## config.mk

```make
export PLATFORM = ihp-sg13g2
export DESIGN_NAME = div_job_sequencer_flat
export DESIGN_NICKNAME = d
export VERILOG_FILES = /design/src/rtl/div_job_sequencer_pkg.sv /design/src/rtl/div_job_sequencer_if.sv /design/src/rtl/div_watchdog.sv /design/src/rtl/div_job_sequencer.sv /design/src/flat_wrapper.sv
export SDC_FILE = /design/constraint.sdc
export NUM_CORES = 1
export LEC_CHECK = 0
export ABC_CLOCK_PERIOD_IN_PS = 1500
export BUFFER_PORTS_ARGS = -buffer_cell sg13g2_buf_4
export CAP_MARGIN = 20
export CORE_MARGIN = 25
export CORE_UTILIZATION = 51
export CTS_CLUSTER_DIAMETER = 40
export DETAILED_ROUTE_END_ITERATION = 6
export HOLD_SLACK_MARGIN = 0.03
export PLACE_DENSITY = 0.81
export SLEW_MARGIN = 25
export SYNTH_ARGS = -nofsm -noshare
export SYNTH_HDL_FRONTEND = slang
export SYNTH_SLANG_ARGS = --single-unit
export TNS_END_PERCENT = 20
```

## constraint.sdc

```tcl
create_clock -name clk -period 1.5 [get_ports clk]
set_clock_uncertainty 0.2 [all_clocks]
set_input_delay 0.15 -clock clk [delete_from_list [all_inputs] [get_ports clk]]
set_output_delay 0.15 -clock clk [all_outputs]
set_load 0.02 [all_outputs]
```

## src/rtl/div_job_sequencer_pkg.sv

```systemverilog
// Shared types and constants for the divider job sequencer: FSM state encoding,
// result status codes and the completion-priority helper.
package div_job_sequencer_pkg;

    typedef enum logic [2:0] {
        S_IDLE  = 3'd0,
        S_ISSUE = 3'd1,
        S_WAIT  = 3'd2,
        S_ABORT = 3'd3,
        S_HOLD  = 3'd4
    } seq_state_e;

    typedef logic [1:0] status_t;

    localparam status_t ST_OK  = 2'd0;
    localparam status_t ST_OVF = 2'd1;
    localparam status_t ST_DVZ = 2'd2;
    localparam status_t ST_TMO = 2'd3;

    // Divide-by-zero outranks overflow, which outranks a normal finish.
    function automatic status_t completion_status(input logic dvz, input logic ovf);
        if (dvz) begin
            return ST_DVZ;
        end else if (ovf) begin
            return ST_OVF;
        end
        return ST_OK;
    endfunction

endpackage

```

## src/rtl/div_job_sequencer_if.sv

```systemverilog
// Bundle of the job input, divider-side and result-output signals of the sequencer.
// master = sequencer side, slave = environment (producer, divider, consumer).
interface div_job_sequencer_if
    import div_job_sequencer_pkg::*;
#(
    parameter int WIDTH = 10,
    parameter int CNT_W = 16
);
    logic             in_valid;
    logic             in_ready;
    logic [WIDTH-1:0] in_a;
    logic [WIDTH-1:0] in_b;

    logic             div_start;
    logic             div_abort;
    logic [WIDTH-1:0] div_a;
    logic [WIDTH-1:0] div_b;
    logic             div_busy;
    logic             div_valid;
    logic             div_ovf;
    logic             div_dvz;
    logic [WIDTH-1:0] div_q;

    logic             out_valid;
    logic             out_ready;
    logic [WIDTH-1:0] out_q;
    status_t          out_status;
    logic [CNT_W-1:0] jobs_done;

    modport master (
        input  in_valid, in_a, in_b,
        input  div_busy, div_valid, div_ovf, div_dvz, div_q,
        input  out_ready,
        output in_ready,
        output div_start, div_abort, div_a, div_b,
        output out_valid, out_q, out_status, jobs_done
    );

    modport slave (
        output in_valid, in_a, in_b,
        output div_busy, div_valid, div_ovf, div_dvz, div_q,
        output out_ready,
        input  in_ready,
        input  div_start, div_abort, div_a, div_b,
        input  out_valid, out_q, out_status, jobs_done
    );

endinterface

```

## src/rtl/div_watchdog.sv

```systemverilog
// Loadable up-counter with clear, enable and a terminal flag at TIMEOUT_CYC-1.
// Stops at the terminal value rather than wrapping.
module div_watchdog #(
    parameter  int TIMEOUT_CYC = 64,
    localparam int CW          = (TIMEOUT_CYC > 2) ? $clog2(TIMEOUT_CYC) : 1
) (
    input  logic          clk,
    input  logic          sclr,
    input  logic          clear_i,
    input  logic          load_i,
    input  logic [CW-1:0] load_val_i,
    input  logic          en_i,
    output logic [CW-1:0] cnt_o,
    output logic          term_o
);

    logic [CW-1:0] cnt_q;
    logic [CW-1:0] cnt_d;

    assign term_o = (cnt_q == CW'(TIMEOUT_CYC - 1));
    assign cnt_o  = cnt_q;

    always_comb begin
        cnt_d = cnt_q;
        if (clear_i) begin
            cnt_d = '0;
        end else if (load_i) begin
            cnt_d = load_val_i;
        end else if (en_i && !term_o) begin
            cnt_d = cnt_q + 1'b1;
        end
    end

    always_ff @(posedge clk) begin
        if (sclr) begin
            cnt_q <= '0;
        end else begin
            cnt_q <= cnt_d;
        end
    end

endmodule

```

## src/rtl/div_job_sequencer.sv

```systemverilog
// Issue stage for the sequential divider: accepts a job, pulses start, waits for
// a completion pulse (or watchdog / lost-start abort) and hands the result downstream.
module div_job_sequencer
    import div_job_sequencer_pkg::*;
#(
    parameter int WIDTH       = 10,
    parameter int TIMEOUT_CYC = 64,
    parameter int CNT_W       = 16
) (
    input logic               clk,
    input logic               sclr,
    div_job_sequencer_if.master io
);

    localparam int WD_W = (TIMEOUT_CYC > 2) ? $clog2(TIMEOUT_CYC) : 1;

    seq_state_e       state_q, state_d;
    logic [WIDTH-1:0] div_a_q, div_a_d;
    logic [WIDTH-1:0] div_b_q, div_b_d;
    logic             div_start_q, div_start_d;
    logic             div_abort_q, div_abort_d;
    logic             out_valid_q, out_valid_d;
    logic [WIDTH-1:0] out_q_q, out_q_d;
    status_t          out_status_q, out_status_d;
    logic [CNT_W-1:0] jobs_done_q, jobs_done_d;
    logic             busy_low_q, busy_low_d;

    logic             wd_clear;
    logic             wd_en;
    logic [WD_W-1:0]  wd_cnt;
    logic             wd_term;
    logic             first_wait;

    div_watchdog #(
        .TIMEOUT_CYC(TIMEOUT_CYC)
    ) u_watchdog (
        .clk       (clk),
        .sclr      (sclr),
        .clear_i   (wd_clear),
        .load_i    (1'b0),
        .load_val_i('0),
        .en_i      (wd_en),
        .cnt_o     (wd_cnt),
        .term_o    (wd_term)
    );

    // The counter is cleared in ISSUE, so zero marks the first WAIT cycle,
    // during which the divider may not yet report busy.
    assign first_wait = (wd_cnt == '0);

    always_comb begin
        state_d      = state_q;
        div_a_d      = div_a_q;
        div_b_d      = div_b_q;
        out_q_d      = out_q_q;
        out_status_d = out_status_q;
        jobs_done_d  = jobs_done_q;
        busy_low_d   = busy_low_q;
        wd_clear     = 1'b0;
        wd_en        = 1'b0;

        case (state_q)
            S_IDLE: begin
                if (io.in_valid) begin
                    div_a_d = io.in_a;
                    div_b_d = io.in_b;
                    state_d = S_ISSUE;
                end
            end
            S_ISSUE: begin
                wd_clear   = 1'b1;
                busy_low_d = 1'b0;
                state_d    = S_WAIT;
            end
            S_WAIT: begin
                wd_en = 1'b1;
                if (io.div_dvz || io.div_ovf || io.div_valid) begin
                    out_status_d = completion_status(io.div_dvz, io.div_ovf);
                    out_q_d      = io.div_dvz ? '0 : io.div_q;
                    state_d      = S_HOLD;
                end else if (wd_term) begin
                    state_d = S_ABORT;
                end else if (!first_wait && !io.div_busy) begin
                    if (busy_low_q) begin
                        state_d = S_ABORT;
                    end else begin
                        busy_low_d = 1'b1;
                    end
                end else begin
                    busy_low_d = 1'b0;
                end
            end
            S_ABORT: begin
                out_status_d = ST_TMO;
                out_q_d      = '0;
                state_d      = S_HOLD;
            end
            S_HOLD: begin
                if (io.out_ready) begin
                    jobs_done_d = jobs_done_q + 1'b1;
                    state_d     = S_IDLE;
                end
            end
            default: begin
                state_d = S_IDLE;
            end
        endcase
    end

    // Registered strobes are derived from the next state so they coincide with it.
    assign div_start_d = (state_d == S_ISSUE);
    assign div_abort_d = (state_d == S_ABORT);
    assign out_valid_d = (state_d == S_HOLD);

    always_ff @(posedge clk) begin
        if (sclr) begin
            state_q      <= S_IDLE;
            div_a_q      <= '0;
            div_b_q      <= '0;
            div_start_q  <= 1'b0;
            div_abort_q  <= 1'b0;
            out_valid_q  <= 1'b0;
            out_q_q      <= '0;
            out_status_q <= ST_OK;
            jobs_done_q  <= '0;
            busy_low_q   <= 1'b0;
        end else begin
            state_q      <= state_d;
            div_a_q      <= div_a_d;
            div_b_q      <= div_b_d;
            div_start_q  <= div_start_d;
            div_abort_q  <= div_abort_d;
            out_valid_q  <= out_valid_d;
            out_q_q      <= out_q_d;
            out_status_q <= out_status_d;
            jobs_done_q  <= jobs_done_d;
            busy_low_q   <= busy_low_d;
        end
    end

    assign io.in_ready   = (state_q == S_IDLE);
    assign io.div_start  = div_start_q;
    assign io.div_abort  = div_abort_q;
    assign io.div_a      = div_a_q;
    assign io.div_b      = div_b_q;
    assign io.out_valid  = out_valid_q;
    assign io.out_q      = out_q_q;
    assign io.out_status = out_status_q;
    assign io.jobs_done  = jobs_done_q;

endmodule

```

## src/flat_wrapper.sv

```systemverilog
// flat-port wrapper written by rule: the top's interface ports become plain ports
module div_job_sequencer_flat import div_job_sequencer_pkg::*;
#(
    parameter int WIDTH       = 10,
    parameter int TIMEOUT_CYC = 64,
    parameter int CNT_W       = 16
)
  (clk, sclr, io_in_valid, io_in_a, io_in_b, io_div_busy, io_div_valid, io_div_ovf, io_div_dvz, io_div_q, io_out_ready, io_in_ready, io_div_start, io_div_abort, io_div_a, io_div_b, io_out_valid, io_out_q, io_out_status, io_jobs_done);
  div_job_sequencer_if #(.WIDTH(WIDTH), .CNT_W(CNT_W)) io_i ();
  input logic clk;
  input logic sclr;
  input wire logic [$bits(io_i.in_valid)-1:0] io_in_valid;
  input wire logic [$bits(io_i.in_a)-1:0] io_in_a;
  input wire logic [$bits(io_i.in_b)-1:0] io_in_b;
  input wire logic [$bits(io_i.div_busy)-1:0] io_div_busy;
  input wire logic [$bits(io_i.div_valid)-1:0] io_div_valid;
  input wire logic [$bits(io_i.div_ovf)-1:0] io_div_ovf;
  input wire logic [$bits(io_i.div_dvz)-1:0] io_div_dvz;
  input wire logic [$bits(io_i.div_q)-1:0] io_div_q;
  input wire logic [$bits(io_i.out_ready)-1:0] io_out_ready;
  output wire logic [$bits(io_i.in_ready)-1:0] io_in_ready;
  output wire logic [$bits(io_i.div_start)-1:0] io_div_start;
  output wire logic [$bits(io_i.div_abort)-1:0] io_div_abort;
  output wire logic [$bits(io_i.div_a)-1:0] io_div_a;
  output wire logic [$bits(io_i.div_b)-1:0] io_div_b;
  output wire logic [$bits(io_i.out_valid)-1:0] io_out_valid;
  output wire logic [$bits(io_i.out_q)-1:0] io_out_q;
  output wire logic [$bits(io_i.out_status)-1:0] io_out_status;
  output wire logic [$bits(io_i.jobs_done)-1:0] io_jobs_done;
  assign io_i.in_valid = io_in_valid;
  assign io_i.in_a = io_in_a;
  assign io_i.in_b = io_in_b;
  assign io_i.div_busy = io_div_busy;
  assign io_i.div_valid = io_div_valid;
  assign io_i.div_ovf = io_div_ovf;
  assign io_i.div_dvz = io_div_dvz;
  assign io_i.div_q = io_div_q;
  assign io_i.out_ready = io_out_ready;
  assign io_in_ready = io_i.in_ready;
  assign io_div_start = io_i.div_start;
  assign io_div_abort = io_i.div_abort;
  assign io_div_a = io_i.div_a;
  assign io_div_b = io_i.div_b;
  assign io_out_valid = io_i.out_valid;
  assign io_out_q = io_i.out_q;
  assign io_out_status = io_i.out_status;
  assign io_jobs_done = io_i.jobs_done;
  div_job_sequencer #(.WIDTH(WIDTH), .TIMEOUT_CYC(TIMEOUT_CYC), .CNT_W(CNT_W)) u_core (.clk(clk), .sclr(sclr), .io(io_i));
endmodule
```

## Word level (Yosys, flattened, before mapping)

Cells that the tools add are included.

| storage, ports and cells | value |
|---|---|
| bits in registers | 61 |
| bits of input ports | 38 |
| output and inout bits | 52 |
| word-level logic and storage cells | 65 |

| operators by class | value |
|---|---|
| $add $sub $neg | 2 |
| equality and inequality tests | 11 |
| muxes and demuxes | 25 |
| reduce and logical (&&, ||, !) cells | 16 |

Operators with widths:

| cell | count |
|---|---|
| two-way mux 10 bit | 2 |
| one-hot mux 10 bit (2 select lines) | 1 |
| two-way mux 3 bit | 6 |
| adder 16 x 1 -> 16 bit, second input constant | 1 |
| one-hot mux 3 bit (5 select lines) | 1 |
| equality test 3 x 2 -> 1 bit, second input constant | 3 |
| two-way mux 1 bit | 9 |
| two-way mux 2 bit | 4 |
| adder 6 x 1 -> 6 bit, second input constant | 1 |
| equality test 3 x 1 -> 1 bit, second input constant | 2 |
| equality test 3 bit, second input constant | 2 |
| equality test 6 bit, second input constant | 1 |
| logical NOT 6 bit | 1 |
| AND reduction 2 bit | 3 |
| != test 2 bit, second input constant | 2 |
| one-hot mux 2 bit (2 select lines) | 1 |
| nonzero test 2 bit | 2 |
| logical NOT 1 bit | 3 |
| logical NOT 3 bit | 1 |
| AND reduction 3 bit | 1 |
| logical AND 1 bit | 2 |
| logical OR 1 bit | 2 |
| != test 2 x 1 -> 1 bit, second input constant | 1 |
| one-hot mux 1 bit (2 select lines) | 1 |
| OR reduction 2 bit | 1 |

## Longest topological paths before layout

Gate-level depths: netlist of the first run.

| logic depth | value |
|---|---|
| depth in word-level cells | 8 |
| depth in mapped cells | 7 |
| mapped depth without buffers | 5 |

## Cells and area by module

From an unflattened synthesis of the first run, not the netlist that was laid out.

| unflattened totals | value |
|---|---|
| cell total of the unflattened synthesis | 318 |
| area, all modules | 5263.6 sq um |

By module, submodules not included:

| module | instances | cells an instance | area each (sq um) | sequential area each (sq um) |
|---|---|---|---|---|
| div_job_sequencer | 1 | 269 | 4575.9 | 2645.4 |
| div_watchdog | 1 | 49 | 687.7 | 293.9 |

## Worst setup path before layout of the first run

No wires, ideal clock.

| timing path | value |
|---|---|
| kind | register -> register |
| from | reg u_core.state_q[2] |
| to | reg u_core.jobs_done_q[15], in the netlist u_core.io.jobs_done[15] |
| setup time | 0.122 ns |
| arrival time | 1.052 ns |
| data required time | 1.178 ns |
| path slack | 0.126 ns |
| cell stages (with the launch flop) | 6 |
| buffers on the path | 0 |
| clock period less this slack | 1.374 ns |
| cells stage by stage | dfrbpq_1 nand2_1 nor4_2 nand4_1 xor2_1 nor2_1 |

| on the way | value |
|---|---|
| cells in the longest elaborated chain, start to end | 2 |

Ends and longest elaborated chain:

| element | RTL line | text |
|---|---|---|
| start: declaration | div_job_sequencer.sv:17 | `seq_state_e state_q, state_d;` |
| start signal: assignment | div_job_sequencer.sv:128 | `state_q <= state_d;` |
| equality test 3 bit | div_job_sequencer.sv:62 | `case (state_q)` |
| AND reduction 2 bit (no source line) | -- |  |
| end signal: assignment | div_job_sequencer.sv:136 | `jobs_done_q <= jobs_done_d;` |
| end: declaration | div_job_sequencer.sv:25 | `logic [CNT_W-1:0] jobs_done_q, jobs_done_d;` |

Every way passes these cells.
A chain may end at the register's enable or synchronous reset.

## Worst setup path in the final report of the first run

| timing path | value |
|---|---|
| from | in io_out_ready |
| to | reg u_core.jobs_done_q[8], in the netlist u_core.io.jobs_done[8] |

| on the way | value |
|---|---|
| cells in the longest elaborated chain, start to end | 1 |

Ends and longest elaborated chain:

| element | RTL line | text |
|---|---|---|
| start: declaration | flat_wrapper.sv:20 | `input wire logic [$bits(io_i.out_ready)-1:0] io_out_ready;` |
| AND reduction 2 bit (no source line) | -- |  |

Every way passes these cells.

==> flow_summary_export.csv, run 1 <==
group,metric,value,unit
route,routed_via_density,5.03,
floorplan,die-area,21800,um2
job,maxCapViolCount,0,
finish,final_cell_mix,"buf_4, dfrbpq_1, tiehi",
grt,grt_pass1_vias,2682,
finish,final_util,0.838,
yosys,synth_area,4850,um2
yosys,synth_compound_area_frac,0.0792,
critical_path,worst-path-buf-inv,4,
route,drc,0,
min_path,hold_class,"in -> reg",
floorplan,ios,90,
clocking,cts_htree_levels,4,
finish,fin_nets,529,
critical_path,start_kind,"primary input",
route,drt-initial-drc-count,122,
yosys,yosysSeqAreaShare,0.606,
min_path,worstHoldPathCells,6,
critical_path,crit_start,"io_out_ready",
critical_path,worstSetupPathType,"in -> reg",
critical_path,r2r_cells,8,
yosys,yosys_register_bits,60,
sta,fin_crit_sh,0.913,
pwr,power.density,499,nW/um2
route,finalWirelength,11.7,mm
critical_path,crit_chain,"dlygate4sd3_1 > buf_4 > nand2_1 > nor4_2 > buf_1 > buf_1 > nand2_1 > xor2_1 > nor2_1",
yosys,yosys.cell_types.count,24,
place,gp_congestion,0.548,
yosys,synthSimpleGateAreaFrac,0.227,
pwr,ir_worst_vdd,5570,uV
clocking,cts_tree,"done",
grt,grt_pass1_wl,18.4,mm
place,place_area,6640,um2
sta,max_freq,0.731,GHz
sta,drv_fanout,1,
grt,grt_max_degree,17,
critical_path,crit_path_end_kind,"flop",
floorplan,initial_core_util,0.529,
critical_path,cp_data_arrival_time,1.37,ns
floorplan,num_rows,25,
finish,diodes,0,
grt,antenna_found_initial,0,
critical_path,rrSetupSlack,0.13,ns
finish,regArea,2940,um2
route,routedWlPerCell,23.8,um
floorplan,die_w,148,um
route,first_pass_iters,4,
place,dp_hpwl,8.39,mm
clocking,clock_latency,0.33,ns
finish,syn_to_final_growth,58.4,%
route,via_count,2482,
critical_path,cp_top_family,"buffers and inverters",
sta,hold_viol_final,0,
critical_path,cp-endpoint,"u_core.io.jobs_done[8]$_SDFFE_PP0P_",
yosys,synth_comb_area_leader,"simple AND/OR/NAND/NOR gates",
finish,layout_commonest_cell,"buf_4",
critical_path,r2r_end,"u_core.io.out_q[4]$_SDFFE_PP0P_",
critical_path,cp.required,1.50,ns
sta,slew_headroom,0.887,
place,io_buffers,89,
sta,worstMarginPinSlew,0.284,ns
yosys,synth_xor_area_frac,0.0569,
sta,slew_viol_final,0,
clocking,clockBufferDepth,2,
finish,drive_gt1_frac,0.229,
finish,multi_input_area,1770,um2
route,ant_nets,0,
sta,setup_violations,0,
yosys,muxShareOfSynthArea,0,
finish,fillCellCount,308,
floorplan,nWellTaps,0,
pwr,power.leakage,167,nW
clocking,clock_sinks,60,
sta,rsz0062_at_grt,"no",
run_status,violations,"max-fanout violations",
sta,setup_tns,0,ns
sta,finalWorstSetupSlack,0.131,ns
sta,fin_crit,1.37,ns
floorplan,core,9160,um2
critical_path,crit_path_max_fanout,8,
place,place_ws,0.107,ns
yosys,synth_cells,276,
clocking,clk_pin_slew,0.03,ns
yosys,yosys_warnings,1,
grt,grt_util_all_layers,0.0777,
run_status,outcome,"complete, but fails checks",
critical_path,cp_num_cells,9,
floorplan,dieHeight,148,um
clocking,numCtsBuffers,17,
yosys,synth.avg_cell_area,17.6,um2
grt,grt.overflow.total,0,
critical_path,critPathSlowestCell,"dlygate4sd3_1",
critical_path,max_stage_delay,0.36,ns
critical_path,worstReg2RegStart,"u_core.state_q[2]$_SDFF_PP0_",
clocking,root_buffer,"buf_4",
finish,finalInstanceArea,7680,um2
## state kept, by name, summed over array words and instances (netlist names)
signal and count:
u_core.busy_low_q 1, u_core.io.div_a 10, u_core.io.div_abort 1, u_core.io.div_b 10
u_core.io.div_start 1, u_core.io.jobs_done 16, u_core.io.out_q 10, u_core.io.out_status 2
u_core.state_q 3, u_core.u_watchdog.cnt_o 6
## power by group
part / internal, mW / switching (mW) / total (mW)
clock: 0.809 / 0.446 / 1.25
sequential: 2.23 / 0.0203 / 2.25
combinational: 0.178 / 0.157 / 0.335
total: 3.21 / 0.623 / 3.84
## routing by layer
metal,vias to the layer above,global-route usage,routed length [um]
Metal1,1339,-,-
Metal2,1086,0.202,6380
Metal3,57,0.113,4740
Metal4,0,0.00761,616
Metal5,-,0,0
## repair_timing
item	in CTS	in global routing
setup endpoints to repair	0	13
setup buffers	0	0
gates resized for setup	0	5
hold endpoints to repair	52	0
hold buffers	38	0
## cells by family (layout without fill, tap and decap cells)
family	count (synthesis)	in the layout
other	1	60
DFF	60	60
buffers and inverters	20	178
AOI/OAI and AO/OA	40	40
xor gates and xnor gates	19	19
and+or+nand+nor	136	136
## synthesized netlist by cell type, drive strengths merged
| library cell | n | area [um2] |
|---|---|---|
| nor4 | 3 | 43.5 |
| nand2b | 5 | 45.4 |
| nand2 | 50 | 363 |
| nor2 | 42 | 305 |
| nand3 | 7 | 63.5 |
| xnor2 | 6 | 87.1 |
| or2 | 3 | 27.2 |
| and2 | 4 | 36.3 |
| xor2 | 13 | 189 |
| and4 | 1 | 14.5 |
| dfrbpq | 60 | 2940 |
| or3 | 1 | 12.7 |
| nand4 | 5 | 54.4 |
| a21oi | 28 | 254 |
| inv | 6 | 32.7 |
| buf | 14 | 109 |
| a22oi | 10 | 108 |
| nor3 | 10 | 90.7 |
| a21o | 1 | 12.7 |
| o21ai | 1 | 9.07 |
| nor2b | 5 | 45.4 |
| tiehi | 1 | 7.26 |
## worst register-to-register path, stage by stage, from the launching register on
cell	delay (ns)
dfrbpq_1	0.20
buf_1	0.13
nor2b_1	0.11
nand2_1	0.09
nor3_1	0.11
buf_2	0.13
buf_2	0.13
a22oi_1	0.08
nor2_1	0.07
## worst min-delay path by stage
stage / to / slack (ns) / start
global route: u_core.io.out_q[6]$_SDFFE_PP0P_ / 0.06 / io_div_ovf
CTS: u_core.io.out_q[6]$_SDFFE_PP0P_ / 0.06 / io_div_ovf
floorplan: u_core.io.div_a[0]$_SDFFE_PP0P_ / 0.06 / io_in_a[0]
finish: u_core.io.out_q[6]$_SDFFE_PP0P_ / 0.04 / io_div_ovf
global placement: u_core.io.div_a[3]$_SDFFE_PP0P_ / 0.09 / u_core.io.div_a[3]$_SDFFE_PP0P_
detailed placement: u_core.io.div_a[5]$_SDFFE_PP0P_ / 0.1 / u_core.io.div_a[5]$_SDFFE_PP0P_
## metrics by stage
step	power [mW]	instances	hold WS [ns]
final	3.84	493	0.0405
after global routing	3.97	493	0.0576
after CTS	3.84	493	0.0553
after detailed placement	2.53	434	0.0962
after global placement	2.52	434	0.0895
after floorplan	2.38	335	0.0558
## final cells by class
cell class	instances	area share
clock buffer	17	0.0510
clock inverter	4	0.00283
inverter	6	0.00425
multi-input combinational	195	0.231
sequential	60	0.383
tie	60	0.0567
timing repair buffer	151	0.272
No activity file was read; power rests on OpenSTA's default activity.
==> inputs of run 2 (changes only) <==
Settings changed: ABC_AREA from default to 1.
==> run 2 against run 1 <==
Net effect:
- the flow finishes with violations (max-fanout violations, negative setup slack)
- wire length up 11%
- utilization grew 3.6 points
- global-route usage is 0.34 points higher
- clock power up 9.6%
- synthesized cell count grew 6.9%
- combinational power up 13%
- die area grew 0.22%
- hold slack improved by 0.053 ns
- register-to-register slack lost 0.26 ns
- maximum frequency shrank 16%
- largest power group unchanged
==> flow_summary_export.csv, run 2 <==
group,metric,value,unit
finish,syn_to_final_growth,64.6,%
route,ant_nets,0,
yosys,yosys-top-cells-count,"dfrbpq_1, inv_1, nor2_1",
floorplan,dieHeight,148,um
sta,slew_headroom,0.901,
floorplan,nWellTaps,0,
clocking,clk_pin_slew,0.03,ns
place,dp_hpwl,8.86,mm
route,routedWlPerCell,23.9,um
finish,multi_input_area,1560,um2
route,via_count,2845,
grt,grt_pass1_vias,2781,
floorplan,initial_core_util,0.531,
pwr,clkPwrFrac,0.341,
clocking,clockBufferDepth,2,
pwr,seqPwrFrac,0.564,
finish,regArea,2950,um2
yosys,yosys_warnings,1,
critical_path,cp_data_arrival_time,1.64,ns
yosys,synth_area,4870,um2
place,io_buffers,89,
sta,fin_crit,1.62,ns
clocking,numCtsBuffers,17,
critical_path,start_kind,"flop",
route,drc,0,
yosys,synth.avg_cell_area,16.5,um2
sta,slew_viol_final,0,
sta,hold_ws,0.0938,ns
sta,rsz0062_at_grt,"yes",
yosys,yosys_register_bits,60,
yosys,yosysTopAreaCell,"dfrbpq_1",
sta,fin_crit_sh,1.08,
min_path,worstHoldPathCells,2,
floorplan,num_rows,25,
yosys,synth_area_leaders,"dfrbpq_1, nor2_1, inv_1",
clocking,clock_latency,0.33,ns
pwr,p_int,3.33,mW
sta,setup_violations,6,
critical_path,worstSetupPathType,"reg -> reg",
floorplan,core,9160,um2
sta,worstMarginPinSlew,0.249,ns
run_status,outcome,"complete, but fails checks",
route,first_pass_iters,4,
critical_path,cp.required,1.51,ns
min_path,hold_class,"reg -> reg",
grt,grt.overflow.total,0,
pwr,power.density,503,nW/um2
route,routed_via_density,5.21,
pwr,p_sw_frac,0.172,
floorplan,die-area,21800,um2
finish,drive_gt1_frac,0.238,
floorplan,die_w,148,um
finish,layout_commonest_cell,"buf_4",
finish,fin_nets,571,
critical_path,critPathSlowestCell,"dfrbpq_2",
yosys,yosysSeqAreaShare,0.604,
finish,final_cell_mix,"buf_4, tiehi, dfrbpq_1",
route,finalWirelength,13.1,mm
critical_path,r2r_cells,10,
place,gp_congestion,0.529,
grt,antenna_found_initial,0,
grt,grt_max_degree,17,
clocking,cts_htree_levels,4,
critical_path,crit_chain,"inv_2 > nor3_2 > buf_1 > nand4_1 > nor3_1 > nand4_1 > nor3_2 > nand3_1 > nand2_1 > nor2b_1",
pwr,power,4.02,mW
route,drt-initial-drc-count,288,
yosys,synth_cells,295,
finish,fillCellCount,285,
critical_path,crit_path_end_kind,"flop",
job,maxCapViolCount,0,
run_status,violations,"max-fanout violations, negative setup slack",
sta,finalWorstSetupSlack,-0.125,ns
finish,largest_reg_flops,16,
yosys,yosys.cell_types.count,23,
pwr,switchingPower,0.693,mW
yosys,dominantRegCellSynth,"dfrbpq_1",
finish,finalInstanceArea,8010,um2
yosys,yosysMostFrequentCell,"dfrbpq_1",
yosys,synth_top_area_frac,0.604,
grt,grt_util_all_layers,0.0811,
clocking,cts_tree,"done",
floorplan,ios,90,
clocking,clock_sinks,60,
pwr,power.leakage,152,nW
critical_path,crit_path_max_fanout,4,
critical_path,max_stage_delay,0.20,ns
sta,max_freq,0.615,GHz
clocking,root_buffer,"buf_4",
finish,diodes,0,
sta,hold_viol_final,0,
pwr,ir_worst_vdd,6120,uV
pwr,p_comb_frac,0.094,
grt,grt_pass1_wl,19.3,mm
sta,drv_fanout,1,
place,place_area,6730,um2
[run 2: cell families (layout without fill, tap and decap cells)]
kind of cell,count (synthesis),count (layout),synth area share
AO/OA/AOI/OAI,62,62,0.121
XOR/XNOR,1,1,0.00298
buffers and inverters,64,256,0.0794
flip-flops,60,60,0.604
other,1,60,0.00149
AND/OR/NAND/NOR,107,107,0.191
[run 2: routing by layer]
layer | up-vias | track usage | wire length (um)
Metal3 | 95 | 0.110 | 4840
Metal4 | 2 | 0.00232 | 536
Metal2 | 1301 | 0.227 | 7670
Metal1 | 1447 | - | -
Metal5 | - | 0 | 15
[run 2: path summary, 6_finish.rpt]
kind	startpoint	to	slack, ns
worst max-delay path	u_core.io.jobs_done[2]$_SDFFE_PP0P_	u_core.io.jobs_done[15]$_SDFFE_PP0P_	-0.12
worst min-delay path	u_core.io.div_b[0]$_SDFFE_PP0P_	u_core.io.div_b[0]$_SDFFE_PP0P_	0.09
worst max register to register	u_core.io.jobs_done[2]$_SDFFE_PP0P_	u_core.io.jobs_done[15]$_SDFFE_PP0P_	-0.12
worst min register to register	u_core.io.div_b[0]$_SDFFE_PP0P_	u_core.io.div_b[0]$_SDFFE_PP0P_	0.09
[run 2: layout make-up]
class                      count  area share
clock buffer                  28      0.0589
timing repair buffer         172       0.284
clock inverter                 4     0.00272
sequential                    60       0.368
multi-input combinational    170       0.195
inverter                      52      0.0369
tie                           60      0.0544
[run 2: repair_timing]
action	CTS	global route
hold endpoints to repair	39	0
hold buffers	38	0
pin swaps	5	11
endpoints found under the setup margin	1	21
setup buffers	3	16
resized for setup	3	10
[run 2: critical path, delay by kind of cell (launching register included)]
family / cells / cell delay, ns
and+or+nand+nor: 8 / 0.97
DFF: 1 / 0.20
buffers and inverters: 2 / 0.15
[run 2: stage by stage]
step                std cells  utilization  TNS, ns  worst slack [ns]
CTS                       531        0.859  -0.0278           -0.0278
global route              546        0.874    -1.86            -0.230
global placement          458        0.734        0            0.0581
detailed placement        458        0.734        0            0.0180
floorplan                 354            -        0            0.0161
finish                    546        0.874   -0.445            -0.125
[run 2: power by group through the flow]
stage	clock (mW)	sequential (mW)	combinational [mW]
after floorplan	0	2.32	0.100
after global placement	0	2.29	0.297
after detailed placement	0	2.29	0.303
after CTS	1.38	2.27	0.367
after global routing	1.47	2.27	0.411
final	1.37	2.27	0.379
==> inputs of run 3 (changes only) <==
Settings changed: CORE_UTILIZATION 51 to 30, PLACE_DENSITY 0.81 to default.
==> run 3 against run 2 <==
Net effect:
- the flow still finishes with violations (max-fanout violations, negative setup slack)
- setup slack gained 0.069 ns
- sequential power is essentially flat
- final area shrank 0.88%
- final cell count shrank 1.8%
- sequential cell count is the same
- non-clock buffer count shrank 10
- critical path depth grew 1
- hold slack lost 0.0037 ns
- combinational power shrank 3%
- register-to-register slack gained 0.07 ns
==> flow_summary_export.csv, run 3 (same netlist as run 2, synthesis figures left out) <==
group,metric,value,unit
route,ant_nets,0,
grt,antenna_found_initial,0,
clocking,clockBufferDepth,2,
critical_path,crit_path_max_fanout,3,
finish,final_cell_mix,"buf_4, tiehi, dfrbpq_1",
route,metal2_length,6.75,mm
min_path,hold_class,"reg -> reg",
pwr,ir_worst_vdd,3920,uV
sta,hold_viol_final,0,
sta,slew_viol_final,0,
route,finalWirelength,11.8,mm
finish,largest_reg_flops,16,
grt,grt_util_all_layers,0.0520,
clocking,clock_latency,0.33,ns
critical_path,cp_data_arrival_time,1.56,ns
grt,grt_max_degree,17,
sta,fin_crit_sh,1.04,
clocking,cts_htree_levels,4,
floorplan,die_w,177,um
sta,slew_headroom,0.903,
clocking,root_buffer,"buf_4",
pwr,power.leakage,553,nW
job,maxCapViolCount,0,
critical_path,cp.required,1.50,ns
finish,final_util,0.502,
clocking,clock_sinks,60,
floorplan,initial_core_util,0.308,
route,drt-initial-drc-count,112,
critical_path,max_stage_delay,0.19,ns
clocking,clk_pin_slew,0.03,ns
grt,grt_pass1_vias,2693,
route,wl_metal3,4.87,mm
critical_path,cp_top_family,"simple AND/OR/NAND/NOR gates",
run_status,violations,"max-fanout violations, negative setup slack",
route,first_pass_iters,4,
sta,max_freq,0.643,GHz
finish,layout_commonest_cell,"buf_4",
clocking,numCtsBuffers,17,
floorplan,ios,90,
place,gp_congestion,0.529,
critical_path,crit_chain,"nand2_2 > nor3_2 > buf_1 > nand3_1 > nor3_2 > nand4_1 > buf_2 > buf_2 > nor2_2 > nor2_1 > nor3_1",
sta,setup_violations,4,
finish,drive_gt1_frac,0.244,
sta,fin_crit,1.56,ns
finish,diodes,0,
floorplan,nWellTaps,0,
route,drc,0,
route,wl_metal4,140,um
critical_path,critPathSlowestCell,"dfrbpq_1",
pwr,power.density,506,nW/um2
floorplan,core,15800,um2
clocking,cts_tree,"done",
sta,rsz0062_at_grt,"yes",
critical_path,start_kind,"flop",
route,via_count,2596,
floorplan,dieHeight,177,um
grt,grt_pass1_wl,18.0,mm
sta,finalWorstSetupSlack,-0.0563,ns
grt,grt.overflow.total,0,
place,dp_hpwl,8.92,mm
critical_path,worstSetupPathType,"reg -> reg",
floorplan,die-area,31500,um2
place,io_buffers,89,
floorplan,num_rows,33,
run_status,outcome,"complete, but fails checks",
critical_path,worst-path-buf-inv,3,
route,routedWlPerCell,21.9,um
sta,hold_ws,0.0900,ns
finish,fin_nets,561,
finish,syn_to_final_growth,63.1,%
critical_path,crit_path_end_kind,"flop",
route,routed_via_density,4.84,
sta,worstMarginPinSlew,0.243,ns
sta,drv_fanout,1,
-- run 3: worst reg2reg max path, stage by stage, from the launching register on --
cell and delay [ns]:
dfrbpq_1 0.19, nand2_2 0.07, nor3_2 0.12, buf_1 0.09, nand3_1 0.13, nor3_2 0.13, nand4_1 0.10, buf_2 0.11
buf_2 0.08, nor2_2 0.07, nor2_1 0.05, nor3_1 0.08
-- run 3: layer usage --
layer | up-vias | global-route usage | part of all wire
Metal4 | 0 | 0 | 0.012
Metal1 | 1426 | - | -
Metal2 | 1130 | 0.135 | 0.57
Metal3 | 40 | 0.0793 | 0.41
Metal5 | - | 0 | 0
-- run 3: worst paths after layout --
check	startpoint	endpoint	slack, ns	cells after the start
max	u_core.io.jobs_done[0]$_SDFFE_PP0P_	u_core.io.jobs_done[11]$_SDFFE_PP0P_	-0.06	11
min	u_core.io.div_a[3]$_SDFFE_PP0P_	u_core.io.div_a[3]$_SDFFE_PP0P_	0.09	2
max reg2reg	u_core.io.jobs_done[0]$_SDFFE_PP0P_	u_core.io.jobs_done[11]$_SDFFE_PP0P_	-0.06	11
min reg2reg	u_core.io.div_a[3]$_SDFFE_PP0P_	u_core.io.div_a[3]$_SDFFE_PP0P_	0.09	2
-- run 3: final cells by class --
type | instances | area [um2]
multi-input cells | 170 | 1570
tie cells | 60 | 435
flip-flops and latches | 60 | 2940
clock buffers | 28 | 472
inverters | 52 | 294
fillers | 902 | 7870
clock inverters | 4 | 21.8
repair buffers | 162 | 2210
-- run 3: power breakdown --
part	internal (mW)	total [mW]	switching (mW)
Sequential	2.24	2.27	0.0257
Combinational	0.197	0.367	0.170
Clock	0.892	1.38	0.488
-- run 3: repair_timing --
item                       4_1_cts  5_1_grt
pin swaps                        0        6
setup buffers                    2        5
hold endpoints to repair        47        0
setup endpoints to repair        8       18
gates resized for setup          2        8
hold buffers                    37        0
-- run 3: per-stage QoR --
step	power, mW	worst slack, ns	setup TNS, ns	instance area [um2]	cells
global route	4.17	-0.174	-1.33	7940	536
CTS	4.06	-0.000681	-0.000681	7870	531
finish	4.02	-0.0563	-0.115	7940	536
detailed placement	2.59	-0.0304	-0.133	6750	460
floorplan	2.42	0.0161	0	5300	354
global placement	2.59	-0.00705	-0.0280	6750	460
